--- src/rtl/uart_rx_os_pkg.sv ---
// Shared definitions for the oversampled UART receiver.
// Latency: n/a (types, constants and helpers only).
// Backpressure: n/a.
//
// Contents: receiver state encoding, strobe-width constant shared with the
// TX block, the mid-bit sample point helper and a 3-input majority vote.
package uart_rx_os_pkg;

  typedef enum logic [1:0] {
    RX_IDLE  = 2'd0,
    RX_START = 2'd1,
    RX_DATA  = 2'd2,
    RX_STOP  = 2'd3
  } rx_state_e;

  // Oversample strobe is a single core clock wide on both RX and TX sides.
  localparam int unsigned OS_STB_CYCLES = 1;

  // Centre of a bit period in oversample ticks; samples are taken at M-1, M, M+1.
  function automatic int unsigned mid_point(input int unsigned oversample);
    return oversample / 2;
  endfunction

  function automatic logic maj3(input logic a, input logic b, input logic c);
    return (a & b) | (a & c) | (b & c);
  endfunction

endpackage

--- src/rtl/uart_rx_os_sync_ff.sv ---
// Multi-stage synchronizer for an asynchronous single-bit input.
// Latency: STAGES clk_i cycles from d_i to q_o.
// Backpressure: none, free running.
//
// Ports: clk_i/rst_i (sync, active-high), d_i async input, q_o synchronized
// output. All stages reset to 1 so an idle-high line does not glitch low.
module sync_ff #(
  parameter int unsigned STAGES = 2
) (
  input  logic clk_i,
  input  logic rst_i,
  input  logic d_i,
  output logic q_o
);

  logic [STAGES-1:0] sync_q;

  always_ff @(posedge clk_i) begin
    if (rst_i) begin
      sync_q <= '1;
    end else begin
      sync_q <= {sync_q[STAGES-2:0], d_i};
    end
  end

  assign q_o = sync_q[STAGES-1];

endmodule

--- src/rtl/uart_rx_os.sv ---
// Oversampled UART receiver: start detect, 3-sample majority vote, LSB-first shift, stop check.
// Latency: valid_o rises one clk_i after the stop-bit decision strobe (about 9.5 bit times + sync).
// Backpressure: valid/ready; a frame that completes while a word is still pending is dropped and ovr_o pulses.
//
// Ports: clk_i, rst_i (sync, active-high), os_stb_i (1-cycle oversample strobe),
// rxd_i (async serial line, idle high), data_o/ferr_o/brk_o/valid_o with ready_i
// (received word and status), ovr_o (1-cycle overrun pulse).
module uart_rx_os
  import uart_rx_os_pkg::*;
#(
  parameter int unsigned DATA_BITS   = 8,
  parameter int unsigned OVERSAMPLE  = 16,
  parameter int unsigned SYNC_STAGES = 2
) (
  input  logic                 clk_i,
  input  logic                 rst_i,
  input  logic                 os_stb_i,
  input  logic                 rxd_i,
  output logic [DATA_BITS-1:0] data_o,
  output logic                 ferr_o,
  output logic                 brk_o,
  output logic                 valid_o,
  input  logic                 ready_i,
  output logic                 ovr_o
);

  localparam int unsigned PH_W = $clog2(OVERSAMPLE);
  localparam int unsigned BC_W = $clog2(DATA_BITS);
  localparam int unsigned M    = mid_point(OVERSAMPLE);

  localparam logic [PH_W-1:0] PH_S0   = PH_W'(M - 1);
  localparam logic [PH_W-1:0] PH_S1   = PH_W'(M);
  localparam logic [PH_W-1:0] PH_DEC  = PH_W'(M + 1);
  localparam logic [PH_W-1:0] PH_LAST = PH_W'(OVERSAMPLE - 1);
  localparam logic [BC_W-1:0] BC_LAST = BC_W'(DATA_BITS - 1);

  logic                 rxs;
  rx_state_e            state_q;
  logic [PH_W-1:0]      ph_q;
  logic [PH_W-1:0]      ph_inc;
  logic [BC_W-1:0]      bc_q;
  logic [DATA_BITS-1:0] shift_q;
  logic [DATA_BITS-1:0] shift_d;
  logic                 s0_q;
  logic                 s1_q;
  logic                 maj_d;
  logic                 ferr_d;
  logic                 brk_d;
  logic                 commit;
  // Cleared after a frame whose stop bit read low, so a held-low line (break)
  // must return high before another start bit is accepted.
  logic                 armed_q;
  logic [DATA_BITS-1:0] data_q;
  logic                 ferr_q;
  logic                 brk_q;
  logic                 valid_q;
  logic                 ovr_q;

  sync_ff #(
    .STAGES(SYNC_STAGES)
  ) u_sync (
    .clk_i(clk_i),
    .rst_i(rst_i),
    .d_i  (rxd_i),
    .q_o  (rxs)
  );

  // Third sample is the live synchronized line on the decision strobe.
  assign maj_d   = maj3(s0_q, s1_q, rxs);
  assign shift_d = {maj_d, shift_q[DATA_BITS-1:1]};
  assign ferr_d  = ~maj_d;
  assign brk_d   = (shift_q == '0) & ferr_d;
  assign ph_inc  = (ph_q == PH_LAST) ? '0 : ph_q + PH_W'(1);
  assign commit  = os_stb_i && (state_q == RX_STOP) && (ph_q == PH_DEC);

  always_ff @(posedge clk_i) begin
    if (rst_i) begin
      state_q <= RX_IDLE;
      ph_q    <= '0;
      bc_q    <= '0;
      shift_q <= '0;
      s0_q    <= 1'b1;
      s1_q    <= 1'b1;
      armed_q <= 1'b1;
      data_q  <= '0;
      ferr_q  <= 1'b0;
      brk_q   <= 1'b0;
      valid_q <= 1'b0;
      ovr_q   <= 1'b0;
    end else begin
      // Output handshake; a commit below takes priority over the drop of valid.
      ovr_q <= 1'b0;
      if (valid_q && ready_i) begin
        valid_q <= 1'b0;
      end
      if (commit) begin
        if (!valid_q || ready_i) begin
          data_q  <= shift_q;
          ferr_q  <= ferr_d;
          brk_q   <= brk_d;
          valid_q <= 1'b1;
        end else begin
          ovr_q <= 1'b1;
        end
      end

      if (os_stb_i) begin
        if (ph_q == PH_S0) s0_q <= rxs;
        if (ph_q == PH_S1) s1_q <= rxs;

        unique case (state_q)
          RX_IDLE: begin
            ph_q <= '0;
            if (rxs) begin
              armed_q <= 1'b1;
            end else if (armed_q) begin
              state_q <= RX_START;
            end
          end
          RX_START: begin
            ph_q <= ph_inc;
            if ((ph_q == PH_DEC) && maj_d) begin
              // False start: line was high again by mid-bit.
              state_q <= RX_IDLE;
              ph_q    <= '0;
            end else if (ph_q == PH_LAST) begin
              state_q <= RX_DATA;
              bc_q    <= '0;
            end
          end
          RX_DATA: begin
            ph_q <= ph_inc;
            if (ph_q == PH_DEC) begin
              shift_q <= shift_d;
            end
            if (ph_q == PH_LAST) begin
              if (bc_q == BC_LAST) begin
                state_q <= RX_STOP;
              end else begin
                bc_q <= bc_q + BC_W'(1);
              end
            end
          end
          RX_STOP: begin
            ph_q <= ph_inc;
            if (ph_q == PH_DEC) begin
              // Return mid-stop-bit so the next start edge is caught promptly.
              state_q <= RX_IDLE;
              ph_q    <= '0;
              if (!maj_d) armed_q <= 1'b0;
            end
          end
        endcase
      end
    end
  end

  assign data_o  = data_q;
  assign ferr_o  = ferr_q;
  assign brk_o   = brk_q;
  assign valid_o = valid_q;
  assign ovr_o   = ovr_q;

endmodule

--- config.mk ---
export PLATFORM = asap7
export DESIGN_NAME = uart_rx_os
export DESIGN_NICKNAME = d
export VERILOG_FILES = /design/src/rtl/uart_rx_os_pkg.sv /design/src/rtl/uart_rx_os_sync_ff.sv /design/src/rtl/uart_rx_os.sv
export SDC_FILE = /design/constraint.sdc
export NUM_CORES = 1
export LEC_CHECK = 0
export ABC_AREA = 1
export BUFFER_PORTS_ARGS = -buffer_cell BUFx2_ASAP7_75t_R
export CORE_ASPECT_RATIO = 1.75
export CORE_UTILIZATION = 64
export CORNER = BC
export CTS_CLUSTER_SIZE = 12
export DETAILED_ROUTE_END_ITERATION = 12
export PLACE_DENSITY_LB_ADDON = 0.25
export SYNTH_ARGS = -nofsm -noshare
export SYNTH_HDL_FRONTEND = slang
export SYNTH_HIERARCHICAL = 1
export SYNTH_MINIMUM_KEEP_SIZE = 0
export SYNTH_SLANG_ARGS = --single-unit
--- constraint.sdc ---
# times in ps, capacitances in fF
create_clock -name clk_i -period 365 [get_ports clk_i]
set_clock_uncertainty 10 [all_clocks]
set_input_delay 73 -clock clk_i [delete_from_list [all_inputs] [get_ports clk_i]]
set_output_delay 73 -clock clk_i [all_outputs]
set_load 5 [all_outputs]
--- asap7_excerpts/config.mk ---
# Some lines of asap7/config.mk
# The design's config.mk overrides what is set with ?=.
export DONT_USE_CELLS          = *x1p*_ASAP7* *xp*_ASAP7*
export DONT_USE_CELLS          += SDF* ICG*
export MIN_ROUTING_LAYER       ?= M2
export MIN_CLK_ROUTING_LAYER   ?= M4
export MAX_ROUTING_LAYER       ?= M7
--- asap7_excerpts/tech.lef ---
# Some lines of asap7/lef/asap7_tech_1x_201209.lef
LAYER M2
  TYPE ROUTING ;
  DIRECTION HORIZONTAL ;
  WIDTH 0.018 ;
  PITCH 0.045 0.036 ;
END M2
LAYER M3
  TYPE ROUTING ;
  DIRECTION VERTICAL ;
  PITCH 0.036 ;
  WIDTH 0.018 ;
END M3
LAYER M4
  TYPE ROUTING ;
  DIRECTION HORIZONTAL ;
  PITCH 0.048 ;
  WIDTH 0.024 ;
END M4
LAYER M5
  TYPE ROUTING ;
  DIRECTION VERTICAL ;
  PITCH 0.048 ;
  WIDTH 0.024 ;
END M5
LAYER M6
  TYPE ROUTING ;
  DIRECTION HORIZONTAL ;
  PITCH 0.064 ;
  WIDTH 0.032 ;
END M6
LAYER M7
  TYPE ROUTING ;
  DIRECTION VERTICAL ;
  PITCH 0.064 ;
  WIDTH 0.032 ;
  TYPE ROUTING ;
  DIRECTION VERTICAL ;
END M7
# Some lines of asap7/lef/asap7sc7p5t_28_R_1x_220121a.lef
SITE asap7sc7p5t
  CLASS CORE ;
  SIZE 0.054 BY 0.270 ;
END asap7sc7p5t
--- asap7_excerpts/setRC.tcl ---
# Some lines of asap7/setRC.tcl
# Resistance in kohm and capacitance in fF, per um of wire. Final timing uses extracted values instead.
set_layer_rc -layer M2 -resistance 4.62311E-02 -capacitance 1.84542E-01
set_layer_rc -layer M3 -resistance 3.63251E-02 -capacitance 1.53955E-01
set_layer_rc -layer M4 -resistance 2.03083E-02 -capacitance 1.89434E-01
set_layer_rc -layer M5 -resistance 1.93005E-02 -capacitance 1.71593E-01
set_layer_rc -layer M6 -resistance 1.18619E-02 -capacitance 1.76146E-01
set_layer_rc -layer M7 -resistance 1.25311E-02 -capacitance 1.47030E-01
set_wire_rc -signal -resistance 3.23151E-02 -capacitance 1.73323E-01
set_wire_rc -clock -resistance 5.13971E-02 -capacitance 1.44549E-01
--- asap7_excerpts/cells.lib ---
/* An excerpt, not the whole library; the values are those that the flow read. Cells: for some kinds
   of gate, the type with the most total area after synthesis. Some cells of the worst setup path
   after layout are included. Delay tables are given for some arcs of that path. Units and nominal
   conditions, the same in each file, are given once. Everything else is left out. */
/* asap7/lib/NLDM/asap7sc7p5t_AO_RVT_FF_nldm_211120.lib.gz */
library (asap7sc7p5t_AO_RVT_FF_nldm_211120) {
  delay_model : table_lookup;
  capacitive_load_unit (1,ff);
  leakage_power_unit : "1pW";
  time_unit : "1ps";
  voltage_unit : "1V";
  nom_temperature : 0;
  nom_voltage : 0.77;
  operating_conditions (PVT_0P77V_0C) {
    process : 1;
    temperature : 0;
    voltage : 0.77;
  }
  cell (AOI21x1_ASAP7_75t_R) {
    area : 0.11664;
    leakage_power () {
      value : 80.7926;
    }
    pin (Y) {
      direction : output;
      function : "(!A1 * !B) + (!A2 * !B)";
    }
    pin (A1) {
      direction : input;
      capacitance : 1.23979;
    }
    pin (A2) {
      direction : input;
      capacitance : 1.08977;
    }
    pin (B) {
      direction : input;
      capacitance : 1.24162;
    }
  }
}
/* asap7/lib/NLDM/asap7sc7p5t_INVBUF_RVT_FF_nldm_220122.lib.gz */
library (asap7sc7p5t_INVBUF_RVT_FF_nldm_211120) {
  lu_table_template (delay_template_7x7_x1) {
    variable_1 : input_net_transition;
    variable_2 : total_output_net_capacitance;
  }
  cell (INVx1_ASAP7_75t_R) {
    area : 0.04374;
    leakage_power () {
      value : 32.6162;
    }
    pin (Y) {
      direction : output;
      function : "!A";
    }
    pin (A) {
      direction : input;
      capacitance : 0.683716;
    }
  }
  cell (INVx4_ASAP7_75t_R) {
    area : 0.08748;
    pin (Y) {
      direction : output;
      function : "!A";
      timing () {
        related_pin : "A";
        timing_sense : negative_unate;
        timing_type : combinational;
        cell_fall (delay_template_7x7_x1) {
          index_1 ("5, 10, 20, 40, 80, 160, 320");
          index_2 ("2.88, 5.76, 11.52, 23.04, 46.08, 92.16, 184.32");
          values ( \
            "4.56909, 6.31053, 9.6692, 16.4272, 29.8841, 56.7932, 110.66", \
            "5.67323, 7.83062, 11.2904, 18.0819, 31.5197, 58.4424, 112.362", \
            "7.1301, 9.94438, 14.2799, 21.2275, 34.5798, 61.6014, 115.509", \
            "8.92144, 12.7233, 18.5092, 27.2137, 41.056, 68.0348, 121.801", \
            "11.0377, 16.0549, 23.7121, 35.4565, 53.0595, 80.7491, 134.192", \
            "13.2269, 19.9638, 30.1492, 45.7458, 69.2429, 104.854, 160.627", \
            "14.8096, 23.8453, 37.647, 58.6585, 90.0325, 136.844, 208.009" \
          );
        }
      }
    }
    pin (A) {
      direction : input;
      capacitance : 2.5933;
    }
  }
}
/* asap7/lib/NLDM/asap7sc7p5t_OA_RVT_FF_nldm_211120.lib.gz */
library (asap7sc7p5t_OA_RVT_FF_nldm_211120) {
  cell (OAI21x1_ASAP7_75t_R) {
    area : 0.11664;
    leakage_power () {
      value : 91.5746;
    }
    pin (Y) {
      direction : output;
      function : "(!A1 * !A2) + (!B)";
    }
    pin (A1) {
      direction : input;
      capacitance : 1.23921;
    }
    pin (A2) {
      direction : input;
      capacitance : 1.07892;
    }
    pin (B) {
      direction : input;
      capacitance : 1.37889;
    }
  }
}
/* asap7/lib/NLDM/asap7sc7p5t_SIMPLE_RVT_FF_nldm_211120.lib.gz */
library (asap7sc7p5t_SIMPLE_RVT_FF_nldm_250407) {
  lu_table_template (delay_template_7x7) {
    variable_1 : input_net_transition;
    variable_2 : total_output_net_capacitance;
  }
  cell (AND2x2_ASAP7_75t_R) {
    area : 0.08748;
    pin (Y) {
      direction : output;
      function : "(A * B)";
      timing () {
        related_pin : "A";
        timing_sense : positive_unate;
        timing_type : combinational;
        cell_fall (delay_template_7x7) {
          index_1 ("5, 10, 20, 40, 80, 160, 320");
          index_2 ("1.44, 2.88, 5.76, 11.52, 23.04, 46.08, 92.16");
          values ( \
            "14.7889, 17.0451, 20.8803, 27.86, 41.3652, 68.1907, 121.715", \
            "16.4898, 18.7461, 22.5859, 29.5735, 43.0813, 69.8785, 123.438", \
            "19.8157, 22.0731, 25.917, 32.9184, 46.4411, 73.2667, 126.787", \
            "25.0816, 27.4386, 31.3662, 38.4146, 51.9648, 78.7589, 132.277", \
            "32.54, 35.0937, 39.1746, 46.3279, 59.9448, 86.7175, 140.217", \
            "43.3031, 46.1448, 50.5439, 57.8752, 71.442, 98.2539, 151.8", \
            "59.4116, 62.6412, 67.507, 75.2738, 89.032, 115.719, 169.205" \
          );
        }
      }
    }
    pin (A) {
      direction : input;
      capacitance : 0.565527;
    }
    pin (B) {
      direction : input;
      capacitance : 0.577011;
    }
  }
  cell (NAND2x1_ASAP7_75t_R) {
    area : 0.08748;
    cell_leakage_power : 73.0228;
    leakage_power () {
      value : 73.0228;
    }
    pin (Y) {
      direction : output;
      function : "(!A) + (!B)";
    }
    pin (A) {
      direction : input;
      capacitance : 1.07898;
    }
    pin (B) {
      direction : input;
      capacitance : 1.08055;
    }
  }
}
/* asap7/lib/NLDM/asap7sc7p5t_SEQ_RVT_FF_nldm_220123.lib */
library (asap7sc7p5t_SEQ_RVT_FF_nldm_220123) {
  cell (DFFHQNx1_ASAP7_75t_R) {
    area : 0.2916;
    leakage_power () {
      value : 150.698;
    }
    pin (QN) {
      direction : output;
      function : "IQN";
    }
    pin (CLK) {
      direction : input;
      capacitance : 0.52201;
    }
    pin (D) {
      direction : input;
      capacitance : 0.62135;
    }
    ff (IQN,IQNN) {
      clocked_on : "CLK";
      next_state : "!D";
    }
  }
}
# --- Yosys cells after proc, flatten, opt, wreduce, memory -nomap -nowiden ---
# Cells that the tools add are included.
word_totals:
  register_bits: 34
  latch_bits: 0
  ram_bits: 0
  rom_bits: 0
  inputBits: 5
  out_inout_bits: 12
  wordCells: 85
  n_memories: 0
op_classes:
  add_sub_neg: 2
  n_mul: 0
  div: 0
  magnitude_cmp: 0
  eq_ne: 19
  shifts: 0
  mux: 25
  bitwise_logic: 8
  reduce_logical: 18
op_table:
  columns: ["cell", "n"]
  rows:
  - ["inequality test 2 bit, second input constant", 8]
  - ["case mux 4 bit (4 select lines)", 1]
  - ["2-to-1 mux 2 bit", 7]
  - ["== test 4 bit, second input constant", 3]
  - ["2-to-1 mux 3 bit", 4]
  - ["2-to-1 mux 4 bit", 3]
  - ["logical NOT 8 bit", 1]
  - ["case mux 2 bit (4 select lines)", 1]
  - ["2-to-1 mux 1 bit", 7]
  - ["AND reduction 7 bit", 1]
  - ["case mux 3 bit (2 select lines)", 1]
  - ["AND reduction 2 bit", 3]
  - ["AND reduction 6 bit", 1]
  - ["AND reduction 5 bit", 1]
  - ["adder 4 x 1 -> 4 bit, second input constant", 1]
  - ["bitwise AND 1 bit", 4]
  - ["== test 2 bit, second input constant", 2]
  - ["== test 4 x 3 -> 1 bit, second input constant", 1]
  - ["logical AND 1 bit", 4]
  - ["inequality test 2 x 1 -> 1 bit, second input constant", 2]
  - ["nonzero test 2 bit", 2]
  - ["adder 3 x 1 -> 3 bit, second input constant", 1]
  - ["== test 3 bit, second input constant", 1]
  - ["inequality test 3 bit, second input constant", 1]
  - ["other kinds (9)", 11]

# --- Logic depth before layout (Yosys ltp) ---
logic_depth:
  depth_word: 6
  mapped_depth: 8
  mapped_depth_nobuf: 8

# --- Modules after synthesis ---
# The synthesis kept the hierarchy.
modules_own_cells:
  columns: ["mod", "n_inst", "cells_per_inst", "area_per_inst_um2", "seq_area_each_um2"]
  rows:
  - ["uart_rx_os", 1, 199, 25.325, 9.331]
  - ["sync_ff", 1, 7, 0.904, 0.583]

# --- Worst setup path before layout ---
# OpenSTA, ideal clock, no wires.
synth_timing:
  path_type: "input -> register"
  from: "in os_stb_i"
  to: "reg shift_q[0]"
  setup_ps: 15.0
  t_arrival_ps: 190.0
  required_ps: 340.0
  setup_slack_ps: 150.0
  path_stages: 7
  n_path_buf: 3
  cell_sequence: "BUFx3 INVx2 OR4x1 BUFx6f BUFx6f AOI21x1 OA21x2"
synth_between:
  elab_chain_len: 1
synth_rtl:
  columns: ["element", "line", "text"]
  rows:
  - ["start, declared", "uart_rx_os.sv:17", "input logic os_stb_i,"]
  - ["AND reduction 3 bit (no line)", null, null]
  - ["end signal, assigned", "uart_rx_os.sv:134", "shift_q <= shift_d;"]
  - ["end, declared", "uart_rx_os.sv:42", "logic [DATA_BITS-1:0] shift_q;"]
# No other way between the ends.
# A chain may end at the register's enable or synchronous reset.

# --- Final worst setup path ---
layout_timing:
  from: "reg state_q[0]"
  to: "reg shift_q[7]"
layout_between:
  elab_chain_len: 2
layout_rtl:
  columns: ["element", "line", "text"]
  rows:
  - ["start, declared", "uart_rx_os.sv:38", "rx_state_e state_q;"]
  - ["start signal, assigned", "uart_rx_os.sv:78", "state_q <= RX_IDLE;"]
  - ["start signal, assigned", "uart_rx_os.sv:117", "state_q <= RX_START;"]
  - ["start signal, assigned", "uart_rx_os.sv:124", "state_q <= RX_IDLE;"]
  - ["== test 2 bit", "uart_rx_os.sv:111", "unique case (state_q)"]
  - ["AND reduction 3 bit (no line)", null, null]
# No other way between the ends.

# --- Cells and area after synthesis, for the excerpt's cell types ---
synth_cells_by_type:
  columns: ["cell", "n", "total_area_um2"]
  rows:
  - ["DFFHQNx1", 34, 9.914]
  - ["AOI21x1", 29, 3.383]
  - ["OAI21x1", 16, 1.866]
  - ["INVx1", 34, 1.487]
  - ["NAND2x1", 16, 1.400]
  - ["AND2x2", 5, 0.437]
  - ["INVx4", 1, 0.087]
  - ["other types (20)", 71, 7.654]
  - ["all cells", 206, 26.229]

# --- Worst setup path after layout, arc by arc ---
# Loads are pin plus wire capacitance. Wire resistance can move a delay away from a plain table lookup.
layout_launch:
  path_type: "register -> register"
  launch_clk_at_ps: 37.2
layout_arcs:
  columns: ["cell", "pins", "edge_in_out", "input_wire_delay_ps", "input_slew_ps", "output_load_fF", "arc_delay_ps"]
  rows:
  - ["DFFHQNx1", "CLK->QN", "rise->rise", 0.0, 22.8, 6.18, 57.2]
  - ["INVx3", "A->Y", "rise->fall", 0.7, 45.4, 4.54, 13.3]
  - ["NOR2x2", "B->Y", "fall->rise", 0.3, 18.1, 5.44, 15.3]
  - ["INVx4", "A->Y", "rise->fall", 0.3, 25.5, 5.82, 10.4]
  - ["OR4x1", "A->Y", "fall->fall", 0.6, 13.9, 15.78, 61.1]
  - ["AND2x2", "A->Y", "fall->fall", 2.7, 89.5, 0.65, 32.4]
  - ["OA21x2", "A1->Y", "fall->fall", 0.0, 8.2, 0.88, 16.7]
layout_capture:
  t_arrival_ps: 248.2
  required_ps: 392.9
  setup_slack_ps: 144.7

==> impl_results.html <==
<table>
<tr><th>Metric</th><th>Value</th></tr>
<tr><th colspan="2">Cells and area</th></tr>
<tr><td>Final Core Density</td><td>0.707</td></tr>
<tr><td>Count of antenna diodes in the layout</td><td>0</td></tr>
<tr><td>Layout Nets</td><td>225</td></tr>
<tr><td>Commonest cells after routing, fill and taps aside</td><td>INVx1 (34), DFFHQNx1 (34), AOI21x1 (29)</td></tr>
<tr><td>Storage element area</td><td>9.91 um2</td></tr>
<tr><td>Final standard cell area without fillers</td><td>28.4 um2</td></tr>
<tr><td>Share of cells above drive strength 1</td><td>0.250</td></tr>
<tr><td>Layout-stage area growth over the synthesis result</td><td>8.40%</td></tr>
<tr><td>Multi-input gate area</td><td>13.1 um2</td></tr>
<tr><td>Fill cell instance count of the final layout</td><td>234</td></tr>
<tr><td>Cell Count, Final, Fillers Out</td><td>282</td></tr>
<tr><th colspan="2">Power and ir drop</th></tr>
<tr><td>Switching fraction of total power</td><td>0.314</td></tr>
<tr><td>Internal portion of total power</td><td>188 uW</td></tr>
<tr><td>Cell leakage power</td><td>0.0172 uW</td></tr>
<tr><td>NetSw</td><td>86.3 uW</td></tr>
<tr><td>Peak supply drop</td><td>0.00340 V</td></tr>
<tr><td>Comb pwr share</td><td>0.178</td></tr>
<tr><td>Cell area power density</td><td>9650 nW/um2</td></tr>
<tr><td>Clock network power share</td><td>0.273</td></tr>
<tr><td>Flop pwr share</td><td>0.550</td></tr>
<tr><th colspan="2">Setup path</th></tr>
<tr><td>Maximum net fanout on the critical path</td><td>16</td></tr>
<tr><td>CP Cell Sequence</td><td>INVx3 &gt; NOR2x2 &gt; INVx4 &gt; OR4x1 &gt; AND2x2 &gt; OA21x2</td></tr>
<tr><td>Logic depth of the worst path, buffers included</td><td>6</td></tr>
<tr><td>Startpoint kind of the worst setup timing path</td><td>flip-flop</td></tr>
<tr><td>Worst path bufs/invs</td><td>2</td></tr>
<tr><td>Depth of the worst register-to-register path</td><td>6</td></tr>
<tr><td>Kind of end point of the critical path</td><td>flip-flop</td></tr>
<tr><td>Gate family responsible for the most delay along the worst path</td><td>simple AND/OR/NAND/NOR gates</td></tr>
<tr><td>Max stage delay on crit path</td><td>61 ps</td></tr>
<tr><td>Crit path arrival time</td><td>248 ps</td></tr>
<tr><td>CP max stage cell</td><td>OR4x1</td></tr>
<tr><td>Required time reported for the critical path endpoint</td><td>393 ps</td></tr>
<tr><td>Category of the critical setup timing path</td><td>flip-flop to flip-flop</td></tr>
<tr><th colspan="2">Timing</th></tr>
<tr><td>Number of slew-limit violations in the final report</td><td>0</td></tr>
<tr><td>Aggregate negative setup slack</td><td>0 ps</td></tr>
<tr><td>Pin slew with the least headroom to its limit</td><td>145 ps</td></tr>
<tr><td>Slew headroom</td><td>0.548</td></tr>
<tr><td>Setup repair after global routing missed its margin</td><td>false</td></tr>
<tr><td>Final Worst Setup Slack</td><td>145 ps</td></tr>
<tr><td>Part of the cycle the worst path needs</td><td>0.604</td></tr>
<tr><td>Final min period</td><td>220 ps</td></tr>
<tr><td>Final hold violation count</td><td>0</td></tr>
<tr><td>Total setup violations reported at the end of the flow</td><td>0</td></tr>
<tr><td>Maximum clock frequency</td><td>4540 MHz</td></tr>
<tr><th colspan="2">Yosys</th></tr>
<tr><td>Post-synthesis sequential element count</td><td>34</td></tr>
<tr><td>Share of synthesized registers carrying an async set or reset</td><td>0</td></tr>
<tr><td>Primary FF master, synth</td><td>DFFHQNx1</td></tr>
<tr><td>Number of nets in the synthesized netlist</td><td>211</td></tr>
<tr><td>Number of distinct library cells after synthesis</td><td>27</td></tr>
<tr><td>Sequential fraction of the synthesis area</td><td>0.378</td></tr>
<tr><td>Number of warnings printed during yosys synthesis</td><td>33</td></tr>
<tr><td>Cells after synthesis</td><td>206</td></tr>
<tr><td>Post-synthesis area per instance</td><td>0.127 um2</td></tr>
<tr><td>Combined area of all synthesized cells</td><td>26.2 um2</td></tr>
<tr><th colspan="2">Placed design</th></tr>
<tr><td>Post-detailed-placement half-perimeter wirelength</td><td>298 um</td></tr>
<tr><td>Routability cong.</td><td>0.540</td></tr>
<tr><td>I/O Buffers</td><td>16</td></tr>
<tr><td>Cells after DPL</td><td>275</td></tr>
<tr><td>Post-place setup slack</td><td>113 ps</td></tr>
<tr><td>Area of placed instances</td><td>27.9 um2</td></tr>
<tr><th colspan="2">Detailed routing</th></tr>
<tr><td>Total via count after detailed routing</td><td>1,618</td></tr>
<tr><td>Routed Antenna Nets</td><td>0</td></tr>
<tr><td>TritonRoute pass-1 iters</td><td>3</td></tr>
<tr><td>Routed length per instance</td><td>1.35 um</td></tr>
<tr><td>Total detailed-routing wirelength</td><td>381 um</td></tr>
<tr><td>Remaining DRCs</td><td>0</td></tr>
<tr><td>Number of DRC markers in iteration 0</td><td>32</td></tr>
<tr><td>Detailed-route vias per instance</td><td>5.74</td></tr>
<tr><th colspan="2">Clocking</th></tr>
<tr><td>Sink count of the clock tree</td><td>34</td></tr>
<tr><td>Clock transition at the registers of the reported paths</td><td>23 ps</td></tr>
<tr><td>Clock network latency to the later pin of the worst-skew pair</td><td>38 ps</td></tr>
<tr><td>Quantity of gates resized following cts</td><td>0</td></tr>
<tr><td>Post-CTS setup buffers</td><td>0</td></tr>
<tr><td>Clk root buf</td><td>BUFx2</td></tr>
<tr><td>Number of buffers created by CTS</td><td>5</td></tr>
<tr><td>Number of buffers inserted by hold repair at cts</td><td>0</td></tr>
<tr><td>Maximum level of the CTS H-tree</td><td>2</td></tr>
<tr><td>CTS max path bufs</td><td>2</td></tr>
<tr><td>TritonCTS clock tree</td><td>built</td></tr>
<tr><th colspan="2">Global routing</th></tr>
<tr><td>First-pass GRT wire length</td><td>683 um</td></tr>
<tr><td>Remaining global-route overflow</td><td>0</td></tr>
<tr><td>Via count of the first global-routing pass</td><td>1,630</td></tr>
<tr><td>Overall track demand over capacity in global routing</td><td>0.0739</td></tr>
<tr><td>Maximum number of pins on one net before global-route repair</td><td>19</td></tr>
<tr><th colspan="2">Die</th></tr>
<tr><td>Top-level port count</td><td>17</td></tr>
<tr><td>Row cnt</td><td>31</td></tr>
<tr><td>Vert. Die Dim</td><td>10.5 um</td></tr>
<tr><td>Core Footprint</td><td>40.2 um2</td></tr>
<tr><td>Initial core utilization</td><td>0.652</td></tr>
<tr><td>Die Width</td><td>6.84 um</td></tr>
<tr><td>Die area</td><td>71.6 um2</td></tr>
<tr><th colspan="2">Flow run</th></tr>
<tr><td>Max Cap Viol</td><td>0</td></tr>
<tr><th colspan="2">Min path</th></tr>
<tr><td>Number of cells on the worst hold path</td><td>1</td></tr>
<tr><td>Worst min-delay path class</td><td>flip-flop to flip-flop</td></tr>
<tr><th colspan="2">Run status</th></tr>
<tr><td>Status</td><td>finished clean</td></tr>
</table>
metal layers:
metal | vias up | GRT usage | routed length (um)
M1 | 685 | - | -
M2 | 870 | 0.145 | 131
M3 | 50 | 0.164 | 224
M4 | 13 | 0.0285 | 18
M5 | 0 | 0.0173 | 6
M6 | 0 | 0 | 0
M7 | - | 0 | 0
cell usage after synthesis, types with 4 or more instances:
master	instances	area, um2
NAND3x1	4	0.642
OA21x2	12	1.22
AND3x1	7	0.612
NAND2x1	16	1.40
OAI21x1	16	1.87
AND2x2	5	0.437
NOR2x2	5	0.729
AO21x1	9	0.787
AOI21x1	29	3.38
INVx1	34	1.49
DFFHQNx1	34	9.91
NOR2x1	10	0.875
cells by family (layout without fill, tap and decap cells):
logic type	Yosys count	count (layout)	share of synthesized area
flops	34	34	0.378
compound gates	67	67	0.282
buf+inv	49	63	0.123
simple gates	56	56	0.217
worst reg2reg max path, delay by kind of cell, from the launching register on:
kind	cells	stage delay [ps]
AND/OR/NAND/NOR	3	112
AO/OA/AOI/OAI	1	17
buffers and inverters	2	25
flip-flops	1	57
worst paths after layout:
kind / from / end / slack [ps]
hold reg to reg: u_sync/sync_q[0] / u_sync/sync_q[1] / 22
hold / removal: u_sync/sync_q[0] / u_sync/sync_q[1] / 22
setup reg to reg: state_q[0] / shift_q[7] / 145
setup / recovery: state_q[0] / shift_q[7] / 145
per-stage QoR:
stage / total power, uW / hold slack [ps]
2_1_floorplan: 203 / 20.3
6_report: 274 / 22.3
3_5_place_dp: 205 / 21.7
5_1_grt: 280 / 23.6
3_3_place_gp: 204 / 20.8
4_1_cts: 275 / 22.5
cell type report:
| type | count | area share |
|---|---|---|
| clock buffer | 6 | 0.0169 |
| clock inverter | 1 | 0.00256 |
| inverter | 40 | 0.0667 |
| multi-input combinational | 123 | 0.461 |
| sequential | 34 | 0.349 |
| tap | 62 | 0.0636 |
| timing repair buffer | 16 | 0.0410 |
sequential cells by signal (all words and copies together), names as in the netlist, 2 cells and up:
| register | cells |
|---|---|
| bc_q | 3 |
| data_o | 8 |
| ph_q | 4 |
| shift_q | 8 |
| state_q | 2 |
| u_sync/sync_q | 2 |
power groups by stage:
stage	sequential (uW)	combinational, uW	clock [uW]
final	151	48.8	74.8
after floorplan	155	47.4	0
after detailed placement	157	48.7	0
after global routing	151	50.7	78.0
after global placement	157	47.6	0
after CTS	151	48.8	75.2
No activity file was read; power rests on OpenSTA's default activity.
